===== src/rtl/fetch_unit_if.sv =====
// Fetch-side bus bundle: instruction-memory read port, decode handshake
// and backend redirect. The fetch unit takes the master view.
`ifndef MEMI_SIZE_LOG
`define MEMI_SIZE_LOG 3
`endif
`ifndef INST_LEN
`define INST_LEN 32
`endif

interface fetch_unit_if #(
  parameter int ADDR_W = `MEMI_SIZE_LOG,
  parameter int INST_W = `INST_LEN
);
  logic [ADDR_W-1:0] req_addr;
  logic [INST_W-1:0] resp_data;
  logic              out_valid;
  logic              out_ready;
  logic [INST_W-1:0] out_inst;
  logic [ADDR_W-1:0] out_pc;
  logic              redirect_valid;
  logic [ADDR_W-1:0] redirect_pc;

  modport master (
    output req_addr,
    input  resp_data,
    output out_valid,
    input  out_ready,
    output out_inst,
    output out_pc,
    input  redirect_valid,
    input  redirect_pc
  );

  modport slave (
    input  req_addr,
    output resp_data,
    input  out_valid,
    output out_ready,
    input  out_inst,
    input  out_pc,
    output redirect_valid,
    output redirect_pc
  );
endinterface


===== src/rtl/fetch_unit.sv =====
// Instruction-fetch initiator: owns the PC, reads the single-cycle
// instruction memory every cycle and buffers {pc, word} pairs in a small
// circular fetch queue that decode drains over valid/ready.
// Optional macro FETCH_PC_BOUND_EN: stop fetching after the word at the
// last PC instead of wrapping, and expose the halted flag as halted_o.
`ifndef MEMI_SIZE_LOG
`define MEMI_SIZE_LOG 3
`endif
`ifndef INST_LEN
`define INST_LEN 32
`endif

// Invariant monitor for the fetch queue; instantiated by fetch_unit.
module fetch_unit_chk #(
  parameter int ADDR_W   = 3,
  parameter int CNT_W    = 3,
  parameter int FQ_DEPTH = 4
) (
  input logic              clk,
  input logic              rst,
  input logic              redirect_valid,
  input logic              pop,
  input logic              out_valid,
  input logic [CNT_W-1:0]  count,
  input logic [ADDR_W-1:0] out_pc
);
  logic              have_last_r;
  logic [ADDR_W-1:0] last_pc_r;

  // Remember the last delivered PC since the most recent restart
  always_ff @(posedge clk) begin
    if (rst || redirect_valid) begin
      have_last_r <= 1'b0;
      last_pc_r   <= {ADDR_W{1'b0}};
    end else if (pop) begin
      have_last_r <= 1'b1;
      last_pc_r   <= out_pc;
    end
  end

  a_count_bound: assert property (@(posedge clk) disable iff (rst)
    count <= CNT_W'(FQ_DEPTH));
  a_valid_count: assert property (@(posedge clk) disable iff (rst)
    out_valid == (count != CNT_W'(0)));
  a_pc_order: assert property (@(posedge clk) disable iff (rst)
    (pop && have_last_r) |-> (out_pc == last_pc_r + ADDR_W'(1)));
endmodule

module fetch_unit #(
  parameter int ADDR_W   = `MEMI_SIZE_LOG,
  parameter int INST_W   = `INST_LEN,
  parameter int FQ_DEPTH = 4
) (
  input  logic                      clk,
  input  logic                      rst,
  fetch_unit_if.master              bus,
  input  logic                      fetch_en,
  output logic [$clog2(FQ_DEPTH):0] fq_count
`ifdef FETCH_PC_BOUND_EN
  ,
  output logic                      halted_o
`endif
);
  localparam int PTR_W = $clog2(FQ_DEPTH);
  localparam int CNT_W = PTR_W + 1;
`ifdef FETCH_PC_BOUND_EN
  localparam logic [ADDR_W-1:0] PC_MAX = {ADDR_W{1'b1}};
`endif

  logic [ADDR_W-1:0] pc_r, pc_nxt_s;
  logic [PTR_W-1:0]  head_r, head_nxt_s;
  logic [PTR_W-1:0]  tail_r, tail_nxt_s;
  logic [CNT_W-1:0]  count_r, count_nxt_s;
  logic              halted_s;
`ifdef FETCH_PC_BOUND_EN
  logic              halted_r, halted_nxt_s;
`endif

  logic [ADDR_W-1:0] ent_pc_r   [FQ_DEPTH];
  logic [INST_W-1:0] ent_inst_r [FQ_DEPTH];

  logic pop_s;
  logic can_enq_s;
  logic enq_s;

`ifdef FETCH_PC_BOUND_EN
  assign halted_s = halted_r;
  assign halted_o = halted_r;
`else
  assign halted_s = 1'b0;
`endif

  // Memory address tracks the PC; queue head is read straight from storage
  assign bus.req_addr  = pc_r;
  assign bus.out_valid = (count_r != CNT_W'(0));
  assign bus.out_inst  = ent_inst_r[head_r];
  assign bus.out_pc    = ent_pc_r[head_r];
  assign fq_count      = count_r;

  // A full queue may still accept a word when its head leaves this cycle
  assign pop_s     = bus.out_valid & bus.out_ready & ~bus.redirect_valid;
  assign can_enq_s = fetch_en & ~halted_s & ((count_r < CNT_W'(FQ_DEPTH)) | pop_s);
  assign enq_s     = can_enq_s & ~bus.redirect_valid;

  // Next PC, pointers, occupancy and halt flag; redirect squashes everything
  always_comb begin
    pc_nxt_s    = pc_r;
    head_nxt_s  = head_r;
    tail_nxt_s  = tail_r;
    count_nxt_s = count_r;
`ifdef FETCH_PC_BOUND_EN
    halted_nxt_s = halted_r;
`endif
    if (bus.redirect_valid) begin
      pc_nxt_s    = bus.redirect_pc;
      head_nxt_s  = {PTR_W{1'b0}};
      tail_nxt_s  = {PTR_W{1'b0}};
      count_nxt_s = {CNT_W{1'b0}};
`ifdef FETCH_PC_BOUND_EN
      halted_nxt_s = 1'b0;
`endif
    end else begin
      if (enq_s) begin
        tail_nxt_s = tail_r + PTR_W'(1);
`ifdef FETCH_PC_BOUND_EN
        if (pc_r == PC_MAX) begin
          halted_nxt_s = 1'b1;
        end else begin
          pc_nxt_s = pc_r + ADDR_W'(1);
        end
`else
        pc_nxt_s = pc_r + ADDR_W'(1);
`endif
      end else begin
        tail_nxt_s = tail_r;
      end
      if (pop_s) begin
        head_nxt_s = head_r + PTR_W'(1);
      end else begin
        head_nxt_s = head_r;
      end
      if (enq_s && !pop_s) begin
        count_nxt_s = count_r + CNT_W'(1);
      end else if (pop_s && !enq_s) begin
        count_nxt_s = count_r - CNT_W'(1);
      end else begin
        count_nxt_s = count_r;
      end
    end
  end

  // Control state registers with synchronous reset
  always_ff @(posedge clk) begin
    if (rst) begin
      pc_r    <= {ADDR_W{1'b0}};
      head_r  <= {PTR_W{1'b0}};
      tail_r  <= {PTR_W{1'b0}};
      count_r <= {CNT_W{1'b0}};
`ifdef FETCH_PC_BOUND_EN
      halted_r <= 1'b0;
`endif
    end else begin
      pc_r    <= pc_nxt_s;
      head_r  <= head_nxt_s;
      tail_r  <= tail_nxt_s;
      count_r <= count_nxt_s;
`ifdef FETCH_PC_BOUND_EN
      halted_r <= halted_nxt_s;
`endif
    end
  end

  // Queue storage: cleared on reset, {pc, word} written at tail on enqueue
  always_ff @(posedge clk) begin
    if (rst) begin
      for (int i = 0; i < FQ_DEPTH; i++) begin
        ent_pc_r[i]   <= {ADDR_W{1'b0}};
        ent_inst_r[i] <= {INST_W{1'b0}};
      end
    end else if (enq_s) begin
      ent_pc_r[tail_r]   <= pc_r;
      ent_inst_r[tail_r] <= bus.resp_data;
    end
  end

  fetch_unit_chk #(
    .ADDR_W  (ADDR_W),
    .CNT_W   (CNT_W),
    .FQ_DEPTH(FQ_DEPTH)
  ) u_chk (
    .clk           (clk),
    .rst           (rst),
    .redirect_valid(bus.redirect_valid),
    .pop           (pop_s),
    .out_valid     (bus.out_valid),
    .count         (count_r),
    .out_pc        (bus.out_pc)
  );
endmodule


===== src/flat_wrapper.sv =====
// flat-port wrapper written by rule: the top's interface ports become plain ports
module fetch_unit_flat 
#(
  parameter int ADDR_W   = `MEMI_SIZE_LOG,
  parameter int INST_W   = `INST_LEN,
  parameter int FQ_DEPTH = 4
)
  (clk, rst, fetch_en, fq_count, bus_req_addr, bus_resp_data, bus_out_valid, bus_out_ready, bus_out_inst, bus_out_pc, bus_redirect_valid, bus_redirect_pc);
  fetch_unit_if #(.ADDR_W(ADDR_W), .INST_W(INST_W)) bus_i ();
  input  logic clk;
  input  logic rst;
  input  logic fetch_en;
  output logic [$clog2(FQ_DEPTH):0] fq_count;
  output wire logic [$bits(bus_i.req_addr)-1:0] bus_req_addr;
  input wire logic [$bits(bus_i.resp_data)-1:0] bus_resp_data;
  output wire logic [$bits(bus_i.out_valid)-1:0] bus_out_valid;
  input wire logic [$bits(bus_i.out_ready)-1:0] bus_out_ready;
  output wire logic [$bits(bus_i.out_inst)-1:0] bus_out_inst;
  output wire logic [$bits(bus_i.out_pc)-1:0] bus_out_pc;
  input wire logic [$bits(bus_i.redirect_valid)-1:0] bus_redirect_valid;
  input wire logic [$bits(bus_i.redirect_pc)-1:0] bus_redirect_pc;
  assign bus_req_addr = bus_i.req_addr;
  assign bus_i.resp_data = bus_resp_data;
  assign bus_out_valid = bus_i.out_valid;
  assign bus_i.out_ready = bus_out_ready;
  assign bus_out_inst = bus_i.out_inst;
  assign bus_out_pc = bus_i.out_pc;
  assign bus_i.redirect_valid = bus_redirect_valid;
  assign bus_i.redirect_pc = bus_redirect_pc;
  fetch_unit #(.ADDR_W(ADDR_W), .INST_W(INST_W), .FQ_DEPTH(FQ_DEPTH)) u_core (.clk(clk), .rst(rst), .bus(bus_i), .fetch_en(fetch_en), .fq_count(fq_count));
endmodule

===== config.mk =====
export PLATFORM = asap7
export DESIGN_NAME = fetch_unit_flat
export DESIGN_NICKNAME = d
export VERILOG_FILES = /design/src/rtl/fetch_unit_if.sv /design/src/rtl/fetch_unit.sv /design/src/flat_wrapper.sv
export SDC_FILE = /design/constraint.sdc
export NUM_CORES = 1
export LEC_CHECK = 0
export BUFFER_PORTS_ARGS = -buffer_cell BUFx2_ASAP7_75t_R
export CORE_UTILIZATION = 45
export CORNER = BC
export CTS_CLUSTER_DIAMETER = 50
export CTS_CLUSTER_SIZE = 8
export DETAILED_ROUTE_END_ITERATION = 8
export GPL_TIMING_DRIVEN = 0
export HOLD_SLACK_MARGIN = 10.0
export PLACE_DENSITY = 0.7
export RECOVER_POWER = 100
export SLEW_MARGIN = 15
export SYNTH_ARGS = -nofsm -noshare
export SYNTH_HDL_FRONTEND = slang
export SYNTH_SLANG_ARGS = --single-unit

===== constraint.sdc =====
# times in ps, capacitances in fF
create_clock -name clk -period 260 [get_ports clk]
set_clock_uncertainty 20 [all_clocks]
set_input_delay 0 -clock clk [delete_from_list [all_inputs] [get_ports clk]]
set_output_delay 0 -clock clk [all_outputs]
set_load 1 [all_outputs]

=== After elaboration in Yosys (flattened, before gate mapping) ===
Memories as Yosys holds them, arrays and structs flattened. A register that Yosys moved wholly into a read port is not among the register bits.
Cells that the tools add are included.
W data, S select, Z words.

* RAM bits: 140
* Memories: 2
* Bits in registers: 10
* Output and inout bits: 42
* Word-level logic and storage cells: 47

* Multiplexer cells: 19
* Magnitude comparators: 1
* Bitwise operators: 6
* Reduce and logical (&&, ||, !) cells: 10
* Add/subtract/negate cells: 5

{| class="wikitable"
|+ Memory list
! name !! depth !! bits a word !! rd ports !! clocked after memory_dff !! wr ports !! RTL line !! text
|-
| u_core.ent_inst_r || 4 || 32 || 1 || 1 || 4 || fetch_unit.sv:80 || <nowiki>logic [INST_W-1:0] ent_inst_r [FQ_DEPTH];</nowiki>
|-
| u_core.ent_pc_r || 4 || 3 || 1 || 1 || 4 || fetch_unit.sv:79 || <nowiki>logic [ADDR_W-1:0] ent_pc_r [FQ_DEPTH];</nowiki>
|}

{| class="wikitable"
|+ Operator list
! cell !! number
|-
| $mux W32 || 1
|-
| $reduce_or A32 Y1 || 1
|-
| $mux W3 || 5
|-
| $mux W2 || 6
|-
| $mux W1 || 7
|-
| $add A3 B1 Y3 const B || 2
|-
| $add A2 B1 Y2 const B || 2
|-
| $and A1 B1 Y1 || 4
|-
| $reduce_bool A2 Y1 || 2
|-
| $lt A3 B3 Y1 const B || 1
|-
| $reduce_bool A3 Y1 || 1
|-
| $reduce_or A3 Y1 || 1
|-
| $sub A3 B1 Y3 const B || 1
|-
| $logic_and A1 B1 Y1 || 2
|-
| $logic_not A1 Y1 || 2
|-
| $reduce_or A2 Y1 || 1
|-
| $not A1 Y1 || 1
|-
| $or A1 B1 Y1 || 1
|}

=== Longest topological paths before layout ===
Gate-level depths: netlist of run 1.

* Depth after elaboration: 11
* Gate-level depth with buffers: 8
* Depth with buffers taken out: 8

=== Worst setup path before layout of run 1 ===
Ideal clock, no wire load.

* Path type: reg-to-reg
* From: register u_core.count_r[2] (netlist: u_core.fq_count[2])
* To: register u_core.count_r[2] (netlist: u_core.fq_count[2])
* Cell stages (with the launch flop): 8
* Slack: 29.9 ps
* Library setup time: 15.1 ps
* Arrival time: 195.0 ps
* Cells stage by stage: DFFHQNx1 AND3x1 INVx1 AO211x2 FAx1 AND3x1 AO32x1 OA21x2

* Word-level cells in the longest chain between the ends: 9
* Elaborated cells on any way between the ends: 16

{| class="wikitable"
|+ Ends and longest elaborated chain
! what !! RTL line !! text
|-
| from (decl) || fetch_unit.sv:73 || <nowiki>logic [CNT_W-1:0] count_r, count_nxt_s;</nowiki>
|-
| from (signal assigned) || fetch_unit.sv:158 || <nowiki>count_r <= {CNT_W{1'b0}};</nowiki>
|-
| from (signal assigned) || fetch_unit.sv:166 || <nowiki>count_r <= count_nxt_s;</nowiki>
|-
| $reduce_bool A3 Y1 (*) || fetch_unit.sv:95 || <nowiki>assign bus.out_valid = (count_r != CNT_W'(0));</nowiki>
|-
| net bus_out_valid || flat_wrapper.sv:16 || <nowiki>output wire logic [$bits(bus_i.out_valid)-1:0] bus_out_valid;</nowiki>
|-
| $and A1 B1 Y1 (*) (2 in a row) || fetch_unit.sv:101 || <nowiki>assign pop_s = bus.out_valid & bus.out_ready & ~bus.redirect_valid;</nowiki>
|-
| $or A1 B1 Y1 || fetch_unit.sv:102 || <nowiki>assign can_enq_s = fetch_en & ~halted_s & ((count_r < CNT_W'(FQ_DEPTH)) | pop_s);</nowiki>
|-
| $and A1 B1 Y1 || fetch_unit.sv:102 ||
|-
| $and A1 B1 Y1 || fetch_unit.sv:103 || <nowiki>assign enq_s = can_enq_s & ~bus.redirect_valid;</nowiki>
|-
| $logic_not A1 Y1 || fetch_unit.sv:144 || <nowiki>end else if (pop_s && !enq_s) begin</nowiki>
|-
| $logic_and A1 B1 Y1 || fetch_unit.sv:144 ||
|-
| $reduce_bool A2 Y1 (no line) || - ||
|}

The timed path passes the listed nets; every way through them passes the cells marked *. The select of a mux whose other input is x is not followed.
A chain may end at the register's enable or synchronous reset.

==> results of run 1 <==
[where the power goes]
part	internal [mW]	switching, mW	total [mW]	leakage [nW]
combinational	0.174	0.127	0.301	62.7
sequential	0.916	0.0117	0.928	25.0
clock	0.509	0.346	0.855	4.70
[worst paths after layout]
path / from / to / slack (ps) / cells past startpoint
min: bus_resp_data[25] / u_core.ent_inst_r[3][25] / 12 / 10
max: u_core.fq_count[2] / u_core.ent_inst_r[0][27] / 6 / 9
min reg2reg: u_core.ent_inst_r[3][30] / u_core.ent_inst_r[3][30] / 15 / 1
max reg2reg: u_core.fq_count[2] / u_core.ent_inst_r[0][27] / 6 / 9
[area by class of cell]
type,instances,area [sq um],area share
plain buffers,71,6.11,0.0437
repair buffers,386,28.1,0.201
clock buffers,25,4.72,0.0338
inverters,93,4.08,0.0292
multi-input cells,485,48.9,0.349
clock inverters,5,0.394,0.00281
flip-flops and latches,152,44.3,0.317
well taps,112,3.27,0.0233
[sequential cells by signal, indices dropped and copies added (netlist names), named ones only]
register,flops
u_core.tail_r,2
u_core.head_r,2
u_core.fq_count,3
u_core.bus.req_addr,3
u_core.ent_inst_r,128
u_core.ent_pc_r,12
[stage by stage]
step                worst slack [ps]  utilization  TNS, ps  cell area (sq um)
floorplan                       29.9            -        0                104
global placement                19.1        0.494        0                113
detailed placement              18.0        0.494        0                113
CTS                            0.754        0.582        0                133
global route                 -0.0366        0.610  -0.0366                140
finish                          6.19        0.610        0                140
[metal layers]
metal  track usage  vias up
M1               -     3559
M2           0.241     4886
M3           0.218      515
M4          0.0248       62
M5          0.0201        0
M6               0        0
M7               0        -
[kinds of logic after synthesis]
family	after synthesis	synth area share
compound gates	342	0.342
flops	152	0.426
simple gates	139	0.121
buf+inv	164	0.104
xor+xnor	3	0.00462
fa+ha+maj	1	0.00196
[worst max-delay path, stage by stage (launching register included)]
cell      delay, ps
DFFHQNx2         52
OA21x2           21
BUFx2            14
BUFx6f           15
AND4x1           22
BUFx2            23
BUFx2            30
AO21x1           17
OA21x2           16
BUFx2            12
[Yosys cell counts]
cell / number / area share
DFFHQNx1: 152 / 0.43
AO21x1: 109 / 0.092
INVx1: 93 / 0.039
OA21x2: 84 / 0.082
OAI21x1: 82 / 0.092
BUFx2: 46 / 0.032
OR3x1: 40 / 0.034
NAND2x1: 38 / 0.032
NOR2x1: 36 / 0.030
OA211x2: 36 / 0.040
AO32x1: 29 / 0.033
BUFx3: 9 / 0.0076
AND3x1: 7 / 0.0059
BUFx6f: 7 / 0.0098
AND2x2: 6 / 0.0050
BUFx4f: 5 / 0.0056
BUFx12f: 4 / 0.010
AND4x1: 3 / 0.0029
NAND3x1: 2 / 0.0031
OR4x1: 2 / 0.0020
OR5x1: 2 / 0.0022
XNOR2x2: 2 / 0.0031
AO211x2: 1 / 0.0022
FAx1: 1 / 0.0020
NAND2x2: 1 / 0.0014
NOR2x2: 1 / 0.0014
OAI22x1: 1 / 0.0014
OR2x2: 1 / 0.00084
XOR2x2: 1 / 0.0015
[repair_timing]
item	CTS	global route
resized for setup	3	6
hold buffers	207	98
endpoints found under the setup margin	30	31
endpoints found under the hold margin	152	76
pin swaps	0	1
==> impl_results.md, run 1 <==
- Num rows: between 50 and 60
- Status: finished, final reports clean
- Post-synthesis cell area: around 100 sq um
- Max clock buf depth: 2
- Final wirelength: 2640 microns
- Crit path kind: reg2reg
- Vias in the first global route: just under 8000
- Power per cell area: 14900 nW/um^2
- DR top layer: M5
- WL M3: 1360 microns
- Post-CTS setup buffers: 0
- Mapped Nets: around 840
- CP arrival: just under 300 ps
- DRT antenna net count: 0
- Share of layout cells above drive strength 1: 0.511
- Core area: 229 sq um
- Seq/Total Area, Yosys: 0.426
- Wl on M2: 1000 microns
- Insertion delay to the later sink of the worst-skew pair: around 63 ps
- Min cycle time layout: 254 ps
- Syn Area/Cell: between 0.1 and 0.15 sq um
- Required @ worst endpoint: slightly below 300 ps
- Final nets: 1247
- Dpl cells: between 900 and 1000
- WL/cell: between 1.5 and 2 microns
- Finish-stage setup viols: 0
- First-pass DRT Iterations: 4
- Num ports: between 80 and 90
- Rel. slew slack: 0.762
- Clk root buf: BUFx4
- Residual DRC count: 0
- CTS Buf Count: 17
- Max Fclk: approximately 4000 MHz
- Hpwl dp: between 1500 and 2000 microns
- Post-synth cell types: 29
- Port Buf Inserts: ~80
- DR vias: about 9000
- DR iter-0 viols: 176
- GP Congestion: 0.574
- Commonest non-fill, non-tap cell in the layout: BUFx2
- Worst IR Drop VDD: 5620 uV
- Via/cell ratio: roughly 6.8
- Die width: 17.2 microns
- Leakage: approximately 92 nW
- Largest net degree at the start of global routing: 17
- Slew @ Worst Pin: around 76 ps
- Clock transition at the registers of the reported paths: approximately 13 ps
- CTS tree: done
- Gr ovfl total: 0
- Die area: 296 sq um
- Max Cap Viol: 0
- Most frequent cells in the layout: BUFx2, DFFHQNx1, AO21x1, INVx1, OA21x2
- Initial Util: 0.454
- Hold crit path type: in2reg
- First-pass GRT wire length: 3920 microns
- Yosys Warn Count: 1
- Startpoint types: flip-flop
- CP max FO: 10
- Cells after synthesis: between 800 and 900
- Gr usage total: 0.104
- DR WL M4: approximately 230 microns
- Sink Count: ~150
- Final Hold Vio Count: 0
- Post-synthesis register bit count: about 150
- Area grow syn2layout: 34.5%
- Total power: about 2.1 mW
- Worst hold margin: roughly 12 ps
- Final Cycle Share: 0.976
- Slew Limit Fails: 0
- Fillers: 1260
- Crit path capture type: flip-flop
- Die H: roughly 17 microns
- Final std cells w/o fill: about 1300
- Ant diodes: 0
- H-tree depth: 4
Note: power is estimated with default switching activity, not from simulation.
==> run 2, diff against run 1 <==
CAP_MARGIN = 20   (was not set)
REMOVE_ABC_BUFFERS = 1   (was not set)
==> run 2 against run 1 <==
  * Sequential power is essentially flat
  * Via count shrank 3.8%
  * Sequential share of layout area grew 0.22 points
  * Non-clock buffer count shrank 64
  * Combinational power shrank 3%
  * Worst setup slack lost 0.43 ps
  * Clock power grew 13%
  * Final cell count shrank 4.7%
  * Register-to-register slack gained 3 ps
  * Critical path depth shrank 4
  * Routed wire length shrank 10%
  * Flip-flop and latch count is the same
  * Critical path type is now reg2out
==> impl_results.md, run 2 (synthesized netlist as in run 1, its figures left out) <==
- First-pass GRT wire length: 3510 microns (-10%)
- WL/cell: 1.87 microns (-6.0%)
- Startpoint types: flip-flop
- Num rows: 56 (unchanged)
- Initial Util: 0.454 (unchanged)
- Gr ovfl total: 0 (unchanged)
- Required @ worst endpoint: 240 ps (-54 ps)
- Rel. slew slack: 0.626 (-0.135)
- Leakage: 95.8 nW (+3.7%)
- CP arrival: 234 ps (-54 ps)
- First-pass DRT Iterations: 4 (unchanged)
- Crit path capture type: primary output
- Die H: 17.2 microns (unchanged)
- H-tree depth: 4 (unchanged)
- Sink Count: 152 (unchanged)
- Most frequent cells in the layout: BUFx2, DFFHQNx1, AO21x1, INVx1, OA21x2
- Insertion delay to the later sink of the worst-skew pair: 62 ps (about the same)
- CP max FO: 25 (+15)
- Die area: 296 sq um (unchanged)
- Vias in the first global route: 7411 (-6.3%)
- Num ports: 82 (unchanged)
- Wl on M2: 903 microns (-9.7%)
- Worst hold margin: 9.96 ps (-1.55 ps)
- Max Fclk: 3930 MHz (-0.17%)
- DRT antenna net count: 0 (unchanged)
- Final wirelength: 2370 microns (-10%)
- DR iter-0 viols: 183 (+4.0%)
- Residual DRC count: 0 (unchanged)
- Slew Limit Fails: 0 (unchanged)
- Final Hold Vio Count: 0 (unchanged)
- Commonest non-fill, non-tap cell in the layout: BUFx2
- Largest net degree at the start of global routing: 50 (+33)
- Final nets: 1184 (-5.1%)
- Crit path kind: reg2out
- Register with the most flip-flops: u_core.ent_inst_r
- Max FFs per register: 128 (unchanged)
- Hpwl dp: 1210 microns (-28%)
- DR WL M4: 241 microns (+4.8%)
- Hold crit path type: in2reg
- Share of layout cells above drive strength 1: 0.488 (-0.0232)
- Power per cell area: 15700 nW/um^2 (+5.6%)
- Final Cycle Share: 0.978 (+0.00167)
- Final core occ: 0.606 (-0.00362)
- Top flop regs: u_core.ent_inst_r x128, u_core.ent_pc_r x12
- WL M3: 1170 microns (-14%)
- Area grow syn2layout: 33.7%
- Via/cell ratio: 6.86 (+0.99%)
- Clk root buf: BUFx4
- Worst IR Drop VDD: 6830 uV (+21%)
- Ant diodes: 0 (unchanged)
- Min cycle time layout: 254 ps (+0.434 ps)
- Max Cap Viol: 0 (unchanged)
- GP Congestion: 0.525 (-8.6%)
- Die width: 17.2 microns (unchanged)
- CTS tree: done
- Core area: 229 sq um (unchanged)
- DR vias: 8679 (-3.8%)
- Slew @ Worst Pin: 120 ps (+43.3 ps)
- Gr usage total: 0.0908 (-0.0132)
- Status: finished, final reports clean
- Port Buf Inserts: 81 (unchanged)
- Finish-stage setup viols: 0 (unchanged)
- CTS Buf Count: 17 (unchanged)
- Max clock buf depth: 2 (unchanged)
- Clock transition at the registers of the reported paths: 13 ps (about the same)
==> run 2: cell count changes in the layout (fill, tap and decap cells not counted), sizes merged <==
cell,delta
BUF,-61
NOR2,+1
INV,-3
==> run 2: worst paths after layout <==
check	start	to	slack [ps]	cells past startpoint
worst max register to register	u_core.fq_count[2]	u_core.ent_inst_r[1][13]	9	8
worst min register to register	u_core.ent_inst_r[3][26]	u_core.ent_inst_r[3][26]	15	1
worst max-delay path	flip-flop	bus_out_inst[8]	6	5
worst min-delay path	bus_resp_data[26]	u_core.ent_inst_r[1][26]	10	9
==> run 2: repair_timing <==
item / CTS / global route
setup endpoints to repair: 97 / 61
endpoints found under the hold margin: 151 / 78
gates cloned: 1 / 8
setup buffers: 3 / 4
hold buffers: 195 / 92
pin swaps: 0 / 6
resized for setup: 8 / 11
==> run 2: final cells by class <==
type / count / area (sq um)
fill: 1183 / 90.3
multi-input combinational: 486 / 49.1
sequential: 152 / 44.4
timing repair buffer: 393 / 32.3
clock buffer: 28 / 5.83
inverter: 93 / 4.13
tap: 112 / 3.27
clock inverter: 2 / 0.146
==> run 2: critical path, cell delays in order (launching register included) <==
cell and delay [ps]:
DFFHQNx3 54, BUFx16f 23, BUFx10 29, OA211x2 23
AO21x1 18, BUFx2 15
==> run 2: power by group <==
group	switching (mW)	internal (mW)	total [mW]
registers	0.0138	0.917	0.931
clock network	0.336	0.629	0.965
logic	0.121	0.171	0.291
total	0.471	1.72	2.19
==> run 2: per-layer routing <==
layer  part of all wire  vias up  GRT usage
M1                    -     3434          -
M2                 0.38     4668      0.212
M3                 0.49      515      0.184
M4                 0.10       62     0.0235
M5                0.021        0     0.0231
M6                    0        0          0
M7                    0        -          0
==> run 2: stage by stage <==
stage | area [sq um] | power, mW | instances | worst slack (ps) | TNS [ps]
global route | 139 | 2.23 | 1266 | -0.146 | -0.160
CTS | 130 | 2.16 | 1162 | 0.0323 | 0
finish | 139 | 2.19 | 1266 | 5.76 | 0
detailed placement | 110 | 1.16 | 933 | -117 | -7233
floorplan | 97.3 | 1.08 | 730 | -189 | -11523
global placement | 106 | 1.15 | 923 | -278 | -36051
==> run 3, diff against run 2 <==
ABC_AREA = 1   (was not set)
PLACE_DENSITY = 0.71   (was 0.7)
==> run 3 against run 2 <==
  * The flow now finishes with violations (setup timing)
  * Utilization is 1.2 points higher
  * Non-clock buffer count decreased by 25
  * Combinational power is essentially flat
  * Routed wire length is 0.34% higher
  * Sequential share of layout area grew 2.5 points
  * First-iteration DRC count fell by 44%
  * Final cell count decreased by 12%
==> impl_results.md, run 3 <==
- Status: finished, violations left
- Failing checks: setup timing
- Yosys top cell area share: 0.461 (+0.0351)
- Core area: 209 sq um (-9.1%)
- Ys async rst share: 0 (unchanged)
- Finish-stage setup viols: 1 (+1)
- Gr ovfl total: 0 (unchanged)
- Final Instance Area: 129 sq um (-7.3%)
- First-pass DRT Iterations: 4 (unchanged)
- Most frequent cells in the layout: BUFx2, DFFHQNx1, AO21x1, OAI22x1, NAND2x1
- Largest net degree at the start of global routing: 71 (+42%)
- Primary FF master, synth: DFFHQNx1
- Final nets: 1041 (-12%)
- Die width: 16.6 microns (-3.4%)
- Max Fclk: 3840 MHz (-2.3%)
- Max Cap Viol: 0 (unchanged)
- Placed inst area: 102 sq um (-7.2%)
- Fillers: 956 (-19%)
- Total power: 2.03 mW (-7.0%)
- Max FFs per register: 128 (unchanged)
- Top-count cell post-synth: DFFHQNx1
- Post-synthesis register bit count: 152 (unchanged)
- Largest cells by area after synthesis: DFFHQNx1, OAI22x1, AO21x1
- Share of layout cells above drive strength 1: 0.428 (-0.0600)
- Die H: 16.6 microns (-3.4%)
- Num rows: 53 (-5.4%)
- CTS tree: done
- Vias in the first global route: 7117 (-4.0%)
- Worst IR Drop VDD: 6770 uV (-0.90%)
- Num ports: 82 (unchanged)
- Yosys top cell by area: DFFHQNx1
- Area grow syn2layout: 34.1%
- Required @ worst endpoint: 294 ps (+54 ps)
- GP Congestion: 0.526 (+0.15%)
- Via/cell ratio: 7.14 (+4.2%)
- CP arrival: 294 ps (+60 ps)
- Min cycle time layout: 260 ps (+5.99 ps)
- Commonest non-fill, non-tap cell in the layout: BUFx2
- WL/cell: 2.12 microns (+14%)
- Worst hold margin: 12.7 ps (+2.72 ps)
- Seq/Total Area, Yosys: 0.461 (+0.0351)
- Startpoint types: flip-flop
- Clk root buf: BUFx4
- Synth top cells by count: DFFHQNx1, AO21x1, OAI22x1
- Clock transition at the registers of the reported paths: 11 ps (-2 ps)
- Rel. slew slack: 0.446 (-0.180)
- H-tree depth: 4 (unchanged)
- Syn Area/Cell: 0.145 sq um (+11%)
- Max clock buf depth: 2 (unchanged)
- Cells after synthesis: 665 (-17%)
- Hold crit path type: in2reg
- DR vias: 7987 (-8.0%)
- WL M3: 1200 microns (+2.4%)
- Sink Count: 152 (unchanged)
- Top flop regs: u_core.ent_inst_r x128, u_core.ent_pc_r x12
- Slew Limit Fails: 0 (unchanged)
- Residual DRC count: 0 (unchanged)
- Die area: 276 sq um (-6.8%)
- Insertion delay to the later sink of the worst-skew pair: 62 ps (about the same)
- Final std cells w/o fill: 1118 (-12%)
- Unrepaired setup endpoints after global routing: yes
- Gr usage total: 0.0958 (+0.00501)
- Post-synth cell types: 23 (-21%)
- Wl on M2: 853 microns (-5.5%)
- Power per cell area: 15800 nW/um^2 (+0.35%)
- DR WL M4: 268 microns (+11%)
- Port Buf Inserts: 81 (unchanged)
- Yosys Warn Count: 1 (unchanged)
- Final Hold Vio Count: 0 (unchanged)
- CP max FO: 35 (+40%)
- Initial Util: 0.461 (+0.00718)
- Ant diodes: 0 (unchanged)
- Crit path kind: reg2reg
- Final Cycle Share: 1.00 (+0.0230)
- Slew @ Worst Pin: 177 ps (+57.6 ps)
- Leakage: 76.6 nW (-20%)
- Dpl cells: 803 (-14%)
- DRT antenna net count: 0 (unchanged)
- Register with the most flip-flops: u_core.ent_inst_r
- DR iter-0 viols: 102 (-44%)
- Setup WS pre-CTS: -111 ps (+6.17 ps)
- Post-synthesis cell area: 96.1 sq um (-7.6%)
- Final WS setup: -0.234 ps (-5.99 ps)
- First-pass GRT wire length: 3440 microns (-2.2%)
- Final wirelength: 2370 microns (+0.34%)
- Hpwl dp: 1230 microns (+1.5%)
- CTS Buf Count: 17 (unchanged)
- Crit path capture type: flip-flop
run 3: changes by cell type in the layout (fill, tap and decap cells not counted), moves of 33 or more:
| cell | change |
|---|---|
| OAI21x1 | -41 |
| INVx1 | -47 |
| OA21x2 | -79 |
| OR3x1 | -39 |
| OAI22x1 | +104 |
| OR4x1 | +33 |
| AO21x1 | +34 |
| OA211x2 | -36 |
run 3: final cells by class:
type | instances | area [sq um] | share of cell area
multi-input combinational | 409 | 45.1 | 0.350
tap | 106 | 3.09 | 0.0240
timing repair buffer | 368 | 28.4 | 0.220
clock buffer | 31 | 4.97 | 0.0386
inverter | 51 | 2.78 | 0.0216
sequential | 152 | 44.4 | 0.344
timing repair inverter | 1 | 0.117 | 0.000905
run 3: power breakdown:
group	total, mW	switching, mW	internal, mW
clock	0.819	0.321	0.498
sequential	0.924	0.0171	0.907
combinational	0.290	0.139	0.152
total	2.03	0.477	1.56
run 3: through the flow:
stage / util / TNS (ps)
floorplan: - / -5861
global placement: 0.481 / -16840
detailed placement: 0.488 / -7649
CTS: 0.581 / 0
global route: 0.618 / -32.7
finish: 0.618 / -0.234
run 3: worst paths after layout:
kind                            start                  endpoint  slack, ps  cells past startpoint
max                u_core.fq_count[2]   u_core.ent_inst_r[0][3]       -0.2                      7
min                          fetch_en          u_core.tail_r[1]         13                      9
max reg2reg        u_core.fq_count[2]   u_core.ent_inst_r[0][3]       -0.2                      7
min reg2reg  u_core.ent_inst_r[3][12]  u_core.ent_inst_r[3][12]         14                      1
run 3: layer usage:
layer | vias to the layer above | global-route usage
M1 | 3048 | -
M2 | 4322 | 0.214
M3 | 558 | 0.199
M4 | 57 | 0.0302
M5 | 2 | 0.0217
M6 | 0 | 0
M7 | - | 0
run 3: cell families after synthesis:
| kind of cell | count (synthesis) | share of synthesized area |
|---|---|---|
| AO/OA/AOI/OAI | 297 | 0.349 |
| XOR/XNOR | 4 | 0.00667 |
| adder cells (fa/ha/maj) | 1 | 0.00212 |
| buffers and inverters | 107 | 0.0739 |
| flip-flops | 152 | 0.461 |
| AND/OR/NAND/NOR | 104 | 0.107 |
run 3: worst max-delay path: stages (launching register included):
cell and delay (ps):
DFFHQNx1 49, OAI21x1 16, BUFx6f 18, NOR2x2 14, NAND2x2 15, INVx2 15, NAND2x2 72, OAI22x1 19
run 3: repair_timing:
| item | in CTS | in global routing |
|---|---|---|
| hold buffers | 173 | 92 |
| hold endpoints to repair | 150 | 74 |
| setup endpoints to repair | 131 | 134 |
| gates resized for setup | 16 | 13 |
| gates cloned | 2 | 3 |
| setup buffers | 11 | 3 |
| pin swaps | 4 | 5 |
